## src/rtl/alu_muldiv_seq_if.sv

```systemverilog
// alu_muldiv_seq_if: bundle between the EX stage and the iterative MUL/DIV
// sequencer.
//   master : EX-stage side. Drives the request, flush, result_ready and the
//            shared ALU's result/carry. Receives the handshake, result and
//            ALU operand/control overrides.
//   slave  : the sequencer.
interface alu_muldiv_seq_if #(
    parameter int XLEN = 64
);
    logic            start;
    logic [1:0]      op;
    logic [XLEN-1:0] opa;
    logic [XLEN-1:0] opb;
    logic            flush;
    logic            start_ready;
    logic            busy;
    logic            alu_sel;
    logic [3:0]      seq_alu_control;
    logic [XLEN-1:0] seq_aluin1;
    logic [XLEN-1:0] seq_aluin2;
    logic [XLEN-1:0] alu_result;
    logic            alu_sub_carryout;
    logic [XLEN-1:0] result;
    logic            result_valid;
    logic            result_ready;

    modport master (
        output start, op, opa, opb, flush, result_ready, alu_result, alu_sub_carryout,
        input  start_ready, busy, alu_sel, seq_alu_control, seq_aluin1, seq_aluin2,
               result, result_valid
    );

    modport slave (
        input  start, op, opa, opb, flush, result_ready, alu_result, alu_sub_carryout,
        output start_ready, busy, alu_sel, seq_alu_control, seq_aluin1, seq_aluin2,
               result, result_valid
    );
endinterface

```

## src/rtl/alu_muldiv_seq.sv

```systemverilog
// alu_muldiv_seq: iterative unsigned MUL (low half), DIVU and REMU.
// The block borrows the shared EX-stage ALU for one add or subtract per cycle.
// It does this for XLEN cycles and then presents the result over a
// valid/ready handshake.
//   clk, rst_n : clock, asynchronous active-low reset
//   bus        : request (start/op/opa/opb), flush, and stall (busy).
//                Also carries the ALU override (alu_sel, seq_*), the ALU
//                return (alu_result, alu_sub_carryout) and the result
//                handshake.
module alu_muldiv_seq #(
    parameter int XLEN  = 64,
    parameter int CNT_W = 7
) (
    input logic              clk,
    input logic              rst_n,
    alu_muldiv_seq_if.slave  bus
);
    localparam logic [1:0] OP_MUL  = 2'b00;
    localparam logic [1:0] OP_DIVU = 2'b01;
    localparam logic [1:0] OP_RSVD = 2'b11;
    localparam logic [3:0] ALU_ADD = 4'b0010;
    localparam logic [3:0] ALU_SUB = 4'b0110;

    typedef enum logic [1:0] {S_IDLE, S_BUSY, S_DONE} state_t;

    state_t            state_q, state_d;
    logic [1:0]        op_q, op_d;
    logic [CNT_W-1:0]  cnt_q, cnt_d;
    // Shared datapath registers:
    //   a: acc (MUL) / partial remainder (DIV/REM)
    //   b: mcand (MUL) / dividend shifting into quotient (DIV/REM)
    //   c: mplier (MUL) / divisor (DIV/REM)
    logic [XLEN-1:0]   a_q, a_d, b_q, b_d, c_q, c_d;

    logic [XLEN-1:0]   rem_sh;
    logic              ge;
    logic              is_mul;

    always_comb begin
        rem_sh = {a_q[XLEN-2:0], b_q[XLEN-1]};
        // The bit shifted out of rem makes the shifted value >= any divisor.
        ge     = a_q[XLEN-1] | bus.alu_sub_carryout;
        is_mul = (op_q == OP_MUL);
    end

    // Outputs depend only on registered state.
    always_comb begin
        bus.start_ready     = (state_q == S_IDLE);
        bus.busy            = (state_q == S_BUSY);
        bus.alu_sel         = (state_q == S_BUSY);
        bus.result_valid    = (state_q == S_DONE);
        // The quotient lives in b and everything else in a. Both registers
        // stay frozen outside BUSY, so result holds until the next accept.
        bus.result          = (op_q == OP_DIVU) ? b_q : a_q;
        bus.seq_alu_control = 4'b0000;
        bus.seq_aluin1      = '0;
        bus.seq_aluin2      = '0;
        if (state_q == S_BUSY) begin
            if (is_mul) begin
                bus.seq_alu_control = ALU_ADD;
                bus.seq_aluin1      = a_q;
                bus.seq_aluin2      = c_q[0] ? b_q : '0;
            end else begin
                bus.seq_alu_control = ALU_SUB;
                bus.seq_aluin1      = rem_sh;
                bus.seq_aluin2      = c_q;
            end
        end
    end

    always_comb begin
        state_d = state_q;
        op_d    = op_q;
        cnt_d   = cnt_q;
        a_d     = a_q;
        b_d     = b_q;
        c_d     = c_q;
        if (bus.flush) begin
            state_d = S_IDLE;
        end else begin
            unique case (state_q)
                S_IDLE: begin
                    if (bus.start && bus.op != OP_RSVD) begin
                        op_d  = bus.op;
                        cnt_d = '0;
                        c_d   = bus.opb;
                        if (bus.op != OP_MUL && bus.opb == '0) begin
                            // Divide by zero: quotient all ones, remainder = dividend.
                            a_d     = bus.opa;
                            b_d     = '1;
                            state_d = S_DONE;
                        end else begin
                            a_d     = '0;
                            b_d     = bus.opa;
                            state_d = S_BUSY;
                        end
                    end
                end
                S_BUSY: begin
                    cnt_d = cnt_q + 1'b1;
                    if (is_mul) begin
                        a_d = bus.alu_result;
                        b_d = b_q << 1;
                        c_d = c_q >> 1;
                    end else begin
                        a_d = ge ? bus.alu_result : rem_sh;
                        b_d = {b_q[XLEN-2:0], ge};
                    end
                    if (cnt_q == CNT_W'(XLEN - 1)) state_d = S_DONE;
                end
                S_DONE: begin
                    if (bus.result_ready) state_d = S_IDLE;
                end
                default: state_d = S_IDLE;
            endcase
        end
    end

    always_ff @(posedge clk or negedge rst_n) begin
        if (!rst_n) begin
            state_q <= S_IDLE;
            op_q    <= '0;
            cnt_q   <= '0;
            a_q     <= '0;
            b_q     <= '0;
            c_q     <= '0;
        end else begin
            state_q <= state_d;
            op_q    <= op_d;
            cnt_q   <= cnt_d;
            a_q     <= a_d;
            b_q     <= b_d;
            c_q     <= c_d;
        end
    end
endmodule

```

## src/flat_wrapper.sv

```systemverilog
// flat-port wrapper written by rule: the top's interface ports become plain ports
module alu_muldiv_seq_flat 
#(
    parameter int XLEN  = 64,
    parameter int CNT_W = 7
)
  (clk, rst_n, bus_start, bus_op, bus_opa, bus_opb, bus_flush, bus_result_ready, bus_alu_result, bus_alu_sub_carryout, bus_start_ready, bus_busy, bus_alu_sel, bus_seq_alu_control, bus_seq_aluin1, bus_seq_aluin2, bus_result, bus_result_valid);
  alu_muldiv_seq_if #(.XLEN(XLEN)) bus_i ();
  input logic clk;
  input logic rst_n;
  input wire logic [$bits(bus_i.start)-1:0] bus_start;
  input wire logic [$bits(bus_i.op)-1:0] bus_op;
  input wire logic [$bits(bus_i.opa)-1:0] bus_opa;
  input wire logic [$bits(bus_i.opb)-1:0] bus_opb;
  input wire logic [$bits(bus_i.flush)-1:0] bus_flush;
  input wire logic [$bits(bus_i.result_ready)-1:0] bus_result_ready;
  input wire logic [$bits(bus_i.alu_result)-1:0] bus_alu_result;
  input wire logic [$bits(bus_i.alu_sub_carryout)-1:0] bus_alu_sub_carryout;
  output wire logic [$bits(bus_i.start_ready)-1:0] bus_start_ready;
  output wire logic [$bits(bus_i.busy)-1:0] bus_busy;
  output wire logic [$bits(bus_i.alu_sel)-1:0] bus_alu_sel;
  output wire logic [$bits(bus_i.seq_alu_control)-1:0] bus_seq_alu_control;
  output wire logic [$bits(bus_i.seq_aluin1)-1:0] bus_seq_aluin1;
  output wire logic [$bits(bus_i.seq_aluin2)-1:0] bus_seq_aluin2;
  output wire logic [$bits(bus_i.result)-1:0] bus_result;
  output wire logic [$bits(bus_i.result_valid)-1:0] bus_result_valid;
  assign bus_i.start = bus_start;
  assign bus_i.op = bus_op;
  assign bus_i.opa = bus_opa;
  assign bus_i.opb = bus_opb;
  assign bus_i.flush = bus_flush;
  assign bus_i.result_ready = bus_result_ready;
  assign bus_i.alu_result = bus_alu_result;
  assign bus_i.alu_sub_carryout = bus_alu_sub_carryout;
  assign bus_start_ready = bus_i.start_ready;
  assign bus_busy = bus_i.busy;
  assign bus_alu_sel = bus_i.alu_sel;
  assign bus_seq_alu_control = bus_i.seq_alu_control;
  assign bus_seq_aluin1 = bus_i.seq_aluin1;
  assign bus_seq_aluin2 = bus_i.seq_aluin2;
  assign bus_result = bus_i.result;
  assign bus_result_valid = bus_i.result_valid;
  alu_muldiv_seq #(.XLEN(XLEN), .CNT_W(CNT_W)) u_core (.clk(clk), .rst_n(rst_n), .bus(bus_i));
endmodule
```

## config.mk

```make
export PLATFORM = ihp-sg13g2
export DESIGN_NAME = alu_muldiv_seq_flat
export DESIGN_NICKNAME = d
export VERILOG_FILES = /design/src/rtl/alu_muldiv_seq_if.sv /design/src/rtl/alu_muldiv_seq.sv /design/src/flat_wrapper.sv
export SDC_FILE = /design/constraint.sdc
export NUM_CORES = 1
export LEC_CHECK = 0
export ABC_AREA = 0
export ABC_CLOCK_PERIOD_IN_PS = 1200
export BUFFER_PORTS_ARGS = -buffer_cell sg13g2_buf_2
export CORE_UTILIZATION = 50
export CTS_CLUSTER_DIAMETER = 50
export DETAILED_ROUTE_END_ITERATION = 8
export PLACE_DENSITY_LB_ADDON = 0.25
export SYNTH_ARGS = -nofsm -noshare
export SYNTH_HDL_FRONTEND = slang
export SYNTH_SLANG_ARGS = --single-unit
```

## constraint.sdc

```tcl
create_clock -name clk -period 1.2 [get_ports clk]
set_input_delay 0.06 -clock clk [delete_from_list [all_inputs] [get_ports clk]]
set_output_delay 0.06 -clock clk [all_outputs]
set_load 0.01 [all_outputs]
```

**Yosys cells after proc, flatten, opt, wreduce, memory -nomap -nowiden**

Index checks and enable logic that the tools add are counted.

- Add/sub/neg operators: 1
- Equal/unequal tests: 10
- Mux-type cells: 28
- Bitwise logic cells: 2
- Reduce and logical (&&, ||, !) cells: 11

Operator list:

| cell | number |
|---|---|
| 64-bit two-way mux | 14 |
| 64-bit one-hot mux with 2 select lines | 3 |
| 64-bit logical NOT | 1 |
| 7-bit one-hot mux with 2 select lines | 1 |
| 2-bit two-way mux | 5 |
| 3-bit AND reduction | 3 |
| 7-bit by 1-bit adder with 7-bit output (second input constant) | 1 |
| 7-bit by 6-bit equality test with 1-bit output (second input constant) | 1 |
| 7-bit two-way mux | 1 |
| 3-bit by 2-bit != test with 1-bit output (second input constant) | 2 |
| 2-bit one-hot mux with 3 select lines | 1 |
| 2-bit by 1-bit equality test with 1-bit output (second input constant) | 2 |
| 2-bit logical NOT | 2 |
| 4-bit two-way mux | 1 |
| 2-bit by 1-bit != test with 1-bit output (second input constant) | 2 |
| 4-bit AND reduction | 1 |
| 2-bit nonzero test | 2 |
| 3-bit two-way mux | 1 |
| 3-bit != test (second input constant) | 1 |
| 2-bit equality test (second input constant) | 1 |
| 1-bit logical AND | 2 |
| 2-bit != test (second input constant) | 1 |
| 1-bit two-way mux | 1 |
| 1-bit NOT | 1 |
| 1-bit bitwise OR | 1 |

- Register bits after elaboration: 203
- Input port bits: 200

**Longest topological paths before layout**

Gate-level depths: netlist of the first run.

- Depth after elaboration: 6
- Depth in mapped cells: 10
- Depth with buffers taken out: 6

**Worst setup path after synthesis of the first run**

No wires, ideal clock.

- Kind: reg-to-reg
- Start point: register u_core.state_q[1]
- End point: register u_core.a_q[15]
- Library setup time: 119 ps
- Data arrival time: 1,028 ps
- Setup slack: 53 ps
- Cell stages (with the launch flop): 9
- Buffers on the path: 4
- Clock period less this slack: 1,147 ps
- Path through: dfrbpq_1 buf_4 or2_1 buf_4 nor2_1 buf_8 buf_4 mux2_1 a21o_1

- Cells in the longest elaborated chain, start to end: 3
- Elaborated cells between the ends (all ways): 6
- Those cells by class: eq/ne (2); mux (1); reduce/logical (3)

Ends and longest elaborated chain:

| item | line | text |
|---|---|---|
| start: declaration | alu_muldiv_seq.sv:26 | `state_t state_q, state_d;` |
| start signal: assignment | alu_muldiv_seq.sv:128 | `state_q <= state_d;` |
| 2-bit logical NOT / 2-bit by 1-bit equality test with 1-bit output (equally long branches) | alu_muldiv_seq.sv:81 | `unique case (state_q)` |
| 2-bit by 1-bit != test with 1-bit output (no source line) / 2-bit nonzero test (equally long branches) | -- |  |
| 3-bit AND reduction (no source line) | -- |  |
| end signal: assignment | alu_muldiv_seq.sv:124 | `a_q <= '0;` |
| end signal: assignment | alu_muldiv_seq.sv:131 | `a_q <= a_d;` |
| end: declaration | alu_muldiv_seq.sv:33 | `logic [XLEN-1:0] a_q, a_d, b_q, b_d, c_q, c_d;` |

Parallel ways exist; a longest one is shown, timed or not.
A chain may end at the register's enable or synchronous reset.

**Worst setup path in the final report of the first run**

- Start point: register u_core.op_q[0]
- End point: output bus_seq_aluin2[45]

- Cells in the longest elaborated chain, start to end: 3

Ends and longest elaborated chain:

| item | line | text |
|---|---|---|
| start: declaration | alu_muldiv_seq.sv:27 | `logic [1:0] op_q, op_d;` |
| start signal: assignment | alu_muldiv_seq.sv:129 | `op_q <= op_d;` |
| 2-bit logical NOT | alu_muldiv_seq.sv:43 | `is_mul = (op_q == OP_MUL);` |
| 64-bit two-way mux | alu_muldiv_seq.sv:59 | `if (is_mul) begin` |
| 64-bit two-way mux | alu_muldiv_seq.sv:58 | `if (state_q == S_BUSY) begin` |
| end: declaration | flat_wrapper.sv:24 | `output wire logic [$bits(bus_i.seq_aluin2)-1:0] bus_seq_aluin2;` |

Every way passes these cells.

==> results of run 1 <==
## worst min path at each step
stage                           from  slack [ns]                end
finish              bus_result_ready        0.05  u_core.state_q[1]
global route        bus_result_ready        0.02  u_core.state_q[1]
CTS                 bus_result_ready        0.02  u_core.state_q[1]
detailed placement        bus_opa[0]        0.25      u_core.a_q[0]
global placement          bus_opa[0]        0.25      u_core.a_q[0]
floorplan                      rst_n        0.16      u_core.a_q[0]
## critical path, stage by stage (launching register included)
cell	delay [ns]
dfrbpq_2	0.19
or2_1	0.15
buf_1	0.09
nor2_2	0.14
buf_8	0.13
buf_16	0.08
buf_8	0.07
a22oi_1	0.08
inv_1	0.09
buf_2	0.10
## per-stage QoR
step | total power [mW] | area (um2) | cells | TNS [ns] | utilization, %
final | 31.38 | 42140 | 2553 | -35.78 | 83.23
after CTS | 29.73 | 40450 | 2535 | -50.00 | 79.89
after floorplan | 15.84 | 25850 | 1699 | 0 | -
after global placement | 19.02 | 31930 | 2319 | -37.44 | 63.06
after global routing | 32.21 | 42140 | 2553 | -70.21 | 83.23
after detailed placement | 19.23 | 31940 | 2321 | -46.24 | 63.09
## cell usage in the layout (no fill, tap or decap)
master	count
inv_4	6
a21o_1	67
nor2_1	7
dlygate4sd3_1	65
or4_1	1
nand2b_2	3
nor3_2	74
o21ai_1	134
buf_1	182
a21oi_2	83
nand2_2	26
nand3b_1	1
tielo	2
nor3_1	61
mux2_2	1
nor2b_1	2
buf_4	36
dfrbpq_2	3
nand3_1	67
xnor2_1	2
inv_2	27
nor4_1	27
nor4_2	5
a221oi_1	65
or2_1	5
a22oi_1	68
nor2_2	5
a21oi_1	47
mux2_1	191
inv_1	123
buf_2	470
buf_16	142
nand2_1	173
nand4_1	8
dfrbpq_1	200
buf_8	174
## power breakdown
group / switching, mW / internal [mW] / total [mW]
logic: 4.60 / 5.70 / 10.3
clock network: 2.69 / 5.93 / 8.63
registers: 1.17 / 11.3 / 12.4
## per-layer routing
layer   GRT usage, %  up-vias  share of wire [%]
Metal1             -     7864                  -
Metal2         42.12     8524                 49
Metal3         24.24     1277                 40
Metal4         2.189       32                 11
Metal5             0        -               0.13
## logic make-up after synthesis
logic type | Yosys count | share of synthesized area (%)
AO/OA/AOI/OAI | 464 | 19.09
XOR/XNOR | 2 | 0.1124
buffers and inverters | 371 | 13.32
flip-flops | 203 | 38.49
multiplexers | 192 | 13.49
other | 1 | 0.02809
AND/OR/NAND/NOR | 465 | 15.47
## flip-flops by register name (all words and copies together), names as in the netlist
register        flops
u_core.b_q         64
u_core.a_q         64
u_core.c_q         64
u_core.state_q      2
u_core.cnt_q        7
u_core.op_q         2
## final cells by class
class	count	share of cell area, %
Timing Repair Buffer	1014	36.78
Multi-Input combinational cell	1123	32.11
Sequential cell	203	23.61
Clock buffer	55	5.248
Inverter	137	1.877
Clock inverter	19	0.3315
Tie cell	2	0.03444
## what timing repair did
item | CTS | global route
setup endpoints to repair | 333 | 392
cloned | 0 | 0
hold buffers | 65 | 0
endpoints found under the hold margin | 112 | 0
gates resized for setup | 488 | 198
setup buffers | 77 | 20
pin swaps | 86 | 46
==> key figures, run 1 <==
Run status
  – Outcome: finished with violations
  – Violations in the final reports: negative setup slack

Power
  – PwrDens: between 700 and 800 mW/mm2
  – Leakage: 1102 nW
  – Worst vdd ir: 0.01213 V

Detailed routing
  – Post-DR wirelength/cell: 37.77 um
  – DR WL Metal3: 38820 um
  – Vias: 17700
  – Routed WL: 96430 um
  – Post-route ant nets: 0
  – Metal2 wire length: 46990 um
  – Detailed router's first-iteration violation count: about 2000
  – Routed vias/inst: about 6.9
  – Post-route DRC violation count: 0
  – Drt first pass iters: 7
  – WL Metal4: 10500 um

Yosys
  – Mapped Avg Cell Area: between 15 and 20 um2
  – Synth top area cells: dfrbpq_1 (38%), mux2_1 (13%), nand2_1 (5.6%), o21ai_1 (4.7%), nor3_1 (4.6%)
  – Cell Area, Synth: between 0.02 and 0.03 mm2
  – Synth Instances: 1698
  – Yosys cell types: 32
  – Seq cells post-synth: just over 200
  – Yosys warnings: 1
  – Dominant synthesized flop cell: dfrbpq_1
  – Top-area cell type share of the netlist area: 38.49%
  – Seq/Total Area, Yosys: 38.49%
  – Most numerous cell in the Yosys netlist: dfrbpq_1
  – Synth area leader: dfrbpq_1
  – Commonest cells in the netlist: dfrbpq_1 (203), nand2_1 (198), mux2_1 (191)

STA
  – Setup WS post-layout: -0.2741 ns
  – Hold slack: 0.04819 ns
  – Worst rel slew slack: just under 90%
  – Fmax: 678.4 MHz
  – Clock skew after layout: 0.01089 ns
  – RSZ-0062 raised after global routing: true
  – Final period util: 122.8%
  – Final Hold Fails: 0
  – Slew @ Worst Pin: 0.2780 ns
  – Tmin final: 1.474 ns
  – Max-fanout violation count: 0
  – Max-slew violations: 0
  – Setup violators final: around 350

Worst setup path
  – Worst setup SP type: flip-flop
  – R2r endpoint: u_core.a_q[16]
  – R2R cell count: 11
  – Worst Setup Path Type: flip-flop to output port
  – Register-to-register setup slack: -0.17 ns
  – CP arrival: 1.41 ns
  – Worst setup path endpoint: bus_seq_aluin2[45]
  – Crit end category: output port
  – Worst R2R Start: u_core.state_q[1]
  – Worst Setup SP: u_core.op_q[0]
  – Worst-path fanout max: 6
  – CP required: 1.14 ns

Cells and area
  – Layout area overhead: 63.09%
  – Fillers: approximately 1500
  – Reg area: 0.009950 mm2
  – Diodes inserted: 0
  – Multi-input combinational cell area: 0.01353 mm2
  – Share of cells above drive strength 1: 41.32%
  – Layout Nets: around 2700

GRT
  – Maximum number of pins on one net before global-route repair: 9
  – GRT Overall Usage: between 15 and 20%
  – First-pass GRT wire length: 131800 um
  – Initial antenna violation count: 0
  – Global route total overflow: 0
  – Vias in the first global route: ~17000

CTS
  – TritonCTS Sinks: 203
  – Num CTS Buffers: 43
  – Clock Latency Late Sink: 0.31 ns
  – Clk buf depth: 3
  – Root Driver: buf_8
  – CTS clk-pin slew, worst paths: 0.03 ns
  – H-Tree Depth: 3
  – Clock tree from TritonCTS: built

Place
  – DP Worst Slack: -0.5218 ns
  – DP Wirelength: approximately 63000 um
  – # port buffers: a little under 400
  – Routability cong.: 0.5780

Floorplanning
  – Core area: 0.05063 mm2
  – Die height: 262.3 um
  – FP Rows: 59
  – # Taps: 0
  – Die ar.: about 0.07 mm2
  – IO Pins: 400
  – Starting Density: 51.03%
  – Die X: 262.3 um

Job
  – Max-cap check violation count: 0

Min path
  – Hold Crit Class: input port to flip-flop
  – Hold path depth: 5
(Power assumes the default switching activity.)
==> run 2: changes to the inputs <==
Settings changed: BUFFER_PORTS_ARGS -buffer_cell sg13g2_buf_2 to -buffer_cell sg13g2_buf_4.
==> key figures, run 2 (synthesis results as in run 1) <==
STA
  – Worst rel slew slack: 87.10% (-1.8 points)
  – Final period util: 121.5% (-1.4 points)
  – Setup WS post-layout: -0.2578 ns (+0.01629 ns)
  – Max-slew violations: 0 (unchanged)
  – Setup_tns: -46.93 ns (-11.15 ns)
  – Slew @ Worst Pin: 0.3234 ns (+0.04537 ns)
  – Setup violators final: 383 (+10%)
  – Fmax: 686.0 MHz (+1.1%)
  – Max-fanout violation count: 0 (unchanged)
  – Clock skew after layout: 0.01099 ns (+0.00009490 ns)
  – Tmin final: 1.458 ns (-0.01629 ns)
  – RSZ-0062 raised after global routing: true
  – Final Hold Fails: 0 (unchanged)

CTS
  – H-Tree Depth: 3 (unchanged)
  – Num CTS Buffers: 40 (-7.0%)
  – Clock Latency Late Sink: 0.30 ns (about the same)
  – TritonCTS Sinks: 203 (unchanged)
  – CTS clk-pin slew, worst paths: 0.03 ns (about the same)
  – Root Driver: buf_8
  – Clk buf depth: 3 (unchanged)
  – Clock tree from TritonCTS: built

Worst setup path
  – CP cell instances: nand2b_2, buf_8, buf_2, nor2_2, buf_8, buf_16, buf_16, a22oi_1, inv_1, buf_4
  – Worst setup SP type: flip-flop
  – Crit end category: output port
  – Buf/Inv on CP: 7 (+1)
  – CP arrival: 1.40 ns (about the same)
  – Worst-path fanout max: 8 (+2)
  – Worst Setup Path Type: flip-flop to output port
  – CP max stage delay: 0.18 ns (about the same)
  – CP required: 1.14 ns (about the same)
  – Critical-path top delay cell: dfrbpq_2
  – CP top delay family: buffers and inverters
  – Register-to-register setup slack: -0.23 ns (-0.06 ns)

Cells and area
  – Layout area overhead: 68.94%
  – Fin util: 86.21% (+3.0 points)
  – Layout Nets: 2723 (-0.037%)
  – Share of cells above drive strength 1: 39.28% (-2.0 points)
  – Final Instance Area: 0.04365 mm2 (+3.6%)
  – Diodes inserted: 0 (unchanged)
  – Biggest regs: u_core.a_q: 64 flops, u_core.b_q: 64 flops, u_core.c_q: 64 flops
  – Fin cells: 2538 (-0.59%)
  – Most common cell after layout, fill and taps aside: buf_4
  – Commonest non-fill, non-tap cells in the layout: buf_4 (344), buf_8 (239), buf_1 (224)

GRT
  – Maximum number of pins on one net before global-route repair: 9 (unchanged)
  – Global route total overflow: 0 (unchanged)
  – Vias in the first global route: 16110 (-3.2%)
  – Initial antenna violation count: 0 (unchanged)
  – First-pass GRT wire length: 124800 um (-5.3%)
  – GRT Overall Usage: 15.67% (-0.96 points)

Place
  – Placed cell areas: 0.03407 mm2 (+6.7%)
  – # port buffers: 397 (unchanged)
  – Routability cong.: 0.5733 (-0.81%)
  – Placed Cells: 2314 (-0.30%)
  – DP Wirelength: 64000 um (+1.3%)

Detailed routing
  – Routed vias/inst: 7.188 (+3.7%)
  – Detailed router's first-iteration violation count: 2110 (+4.2%)
  – Routed WL: 103000 um (+6.8%)
  – Vias: 18240 (+3.1%)
  – Post-DR wirelength/cell: 40.59 um (+7.5%)
  – Post-route ant nets: 0 (unchanged)
  – Drt first pass iters: 5 (-2)
  – Post-route DRC violation count: 0 (unchanged)

Min path
  – Hold Crit Class: input port to flip-flop

Floorplanning
  – Die ar.: 0.06882 mm2 (unchanged)
  – FP Rows: 59 (unchanged)
  – Die height: 262.3 um (unchanged)
  – Core area: 0.05063 mm2 (unchanged)
  – Starting Density: 51.03% (unchanged)
  – Die X: 262.3 um (unchanged)
  – # Taps: 0 (unchanged)
  – IO Pins: 400 (unchanged)

Power
  – Leakage: 1076 nW (-2.4%)
  – PwrDens: 722.3 mW/mm2 (-3.0%)
  – Power Total: 31.53 mW (+0.49%)
  – Worst vdd ir: 0.04141 V (+240%)

Run status
  – Outcome: finished with violations
  – Violations in the final reports: negative setup slack

Job
  – Max-cap check violation count: 0 (unchanged)
[run 2: cell count changes in the layout (fill, tap and decap cells not counted), sizes merged]
cell / previous run / this run
buf: 1004 / 997
dlygate4sd3: 65 / 67
inv: 156 / 146
[run 2: repair_timing]
action	in CTS	in global routing
gates resized for setup	278	394
setup buffers	43	59
endpoints found under the hold margin	70	0
pin swaps	80	107
endpoints found under the setup margin	328	388
hold buffers	67	0
[run 2: layer usage]
layer	routed length [um]	track usage [%]
Metal5	180	0
Metal2	49410	39.07
Metal4	12990	1.589
Metal3	40450	23.71
[run 2: worst paths after layout]
| kind | start | to | depth (start not counted) |
|---|---|---|---|
| worst max register to register | u_core.state_q[1] | u_core.b_q[15] | 12 |
| min in group asynchronous | rst_n | u_core.c_q[53] | 2 |
| worst max-delay path | u_core.state_q[1] | bus_seq_aluin2[11] | 10 |
| worst min register to register | u_core.cnt_q[5] | u_core.cnt_q[5] | 2 |
| worst min-delay path | bus_opb[63] | u_core.c_q[63] | 4 |
| max in group asynchronous | rst_n | u_core.a_q[56] | 3 |
[run 2: area by class of cell]
type | instances | area (um2)
Fill cell | 1343 | 6980
Inverter | 137 | 811.0
Clock inverter | 9 | 65.32
Clock buffer | 48 | 1894
Multi-Input combinational cell | 1123 | 13380
Sequential cell | 203 | 9952
Timing Repair Buffer | 1016 | 17530
Tie cell | 2 | 14.52
[run 2: worst register-to-register path, stage delays in order, from the launching register on]
cell,delay [ns]
dfrbpq_2,0.18
buf_1,0.08
buf_8,0.08
buf_8,0.07
nor2_2,0.05
buf_1,0.08
nand2b_2,0.11
buf_8,0.11
buf_16,0.09
buf_8,0.09
buf_1,0.06
nor3_1,0.17
a221oi_1,0.11
[run 2: report_power, final]
part           internal, mW  switching [mW]
Sequential             11.3            1.26
Combinational          6.60            4.87
Clock                  5.06            2.46
Total                  22.9            8.59
[run 2: through the flow]
stage | hold WS [ns] | setup slack [ns]
2_1_floorplan | 0.1556 | 0.05297
3_3_place_gp | 0.2519 | -0.4586
3_5_place_dp | 0.2535 | -0.5809
4_1_cts | 0.05374 | -0.2557
5_1_grt | 0.06157 | -0.3573
6_report | 0.08534 | -0.2578
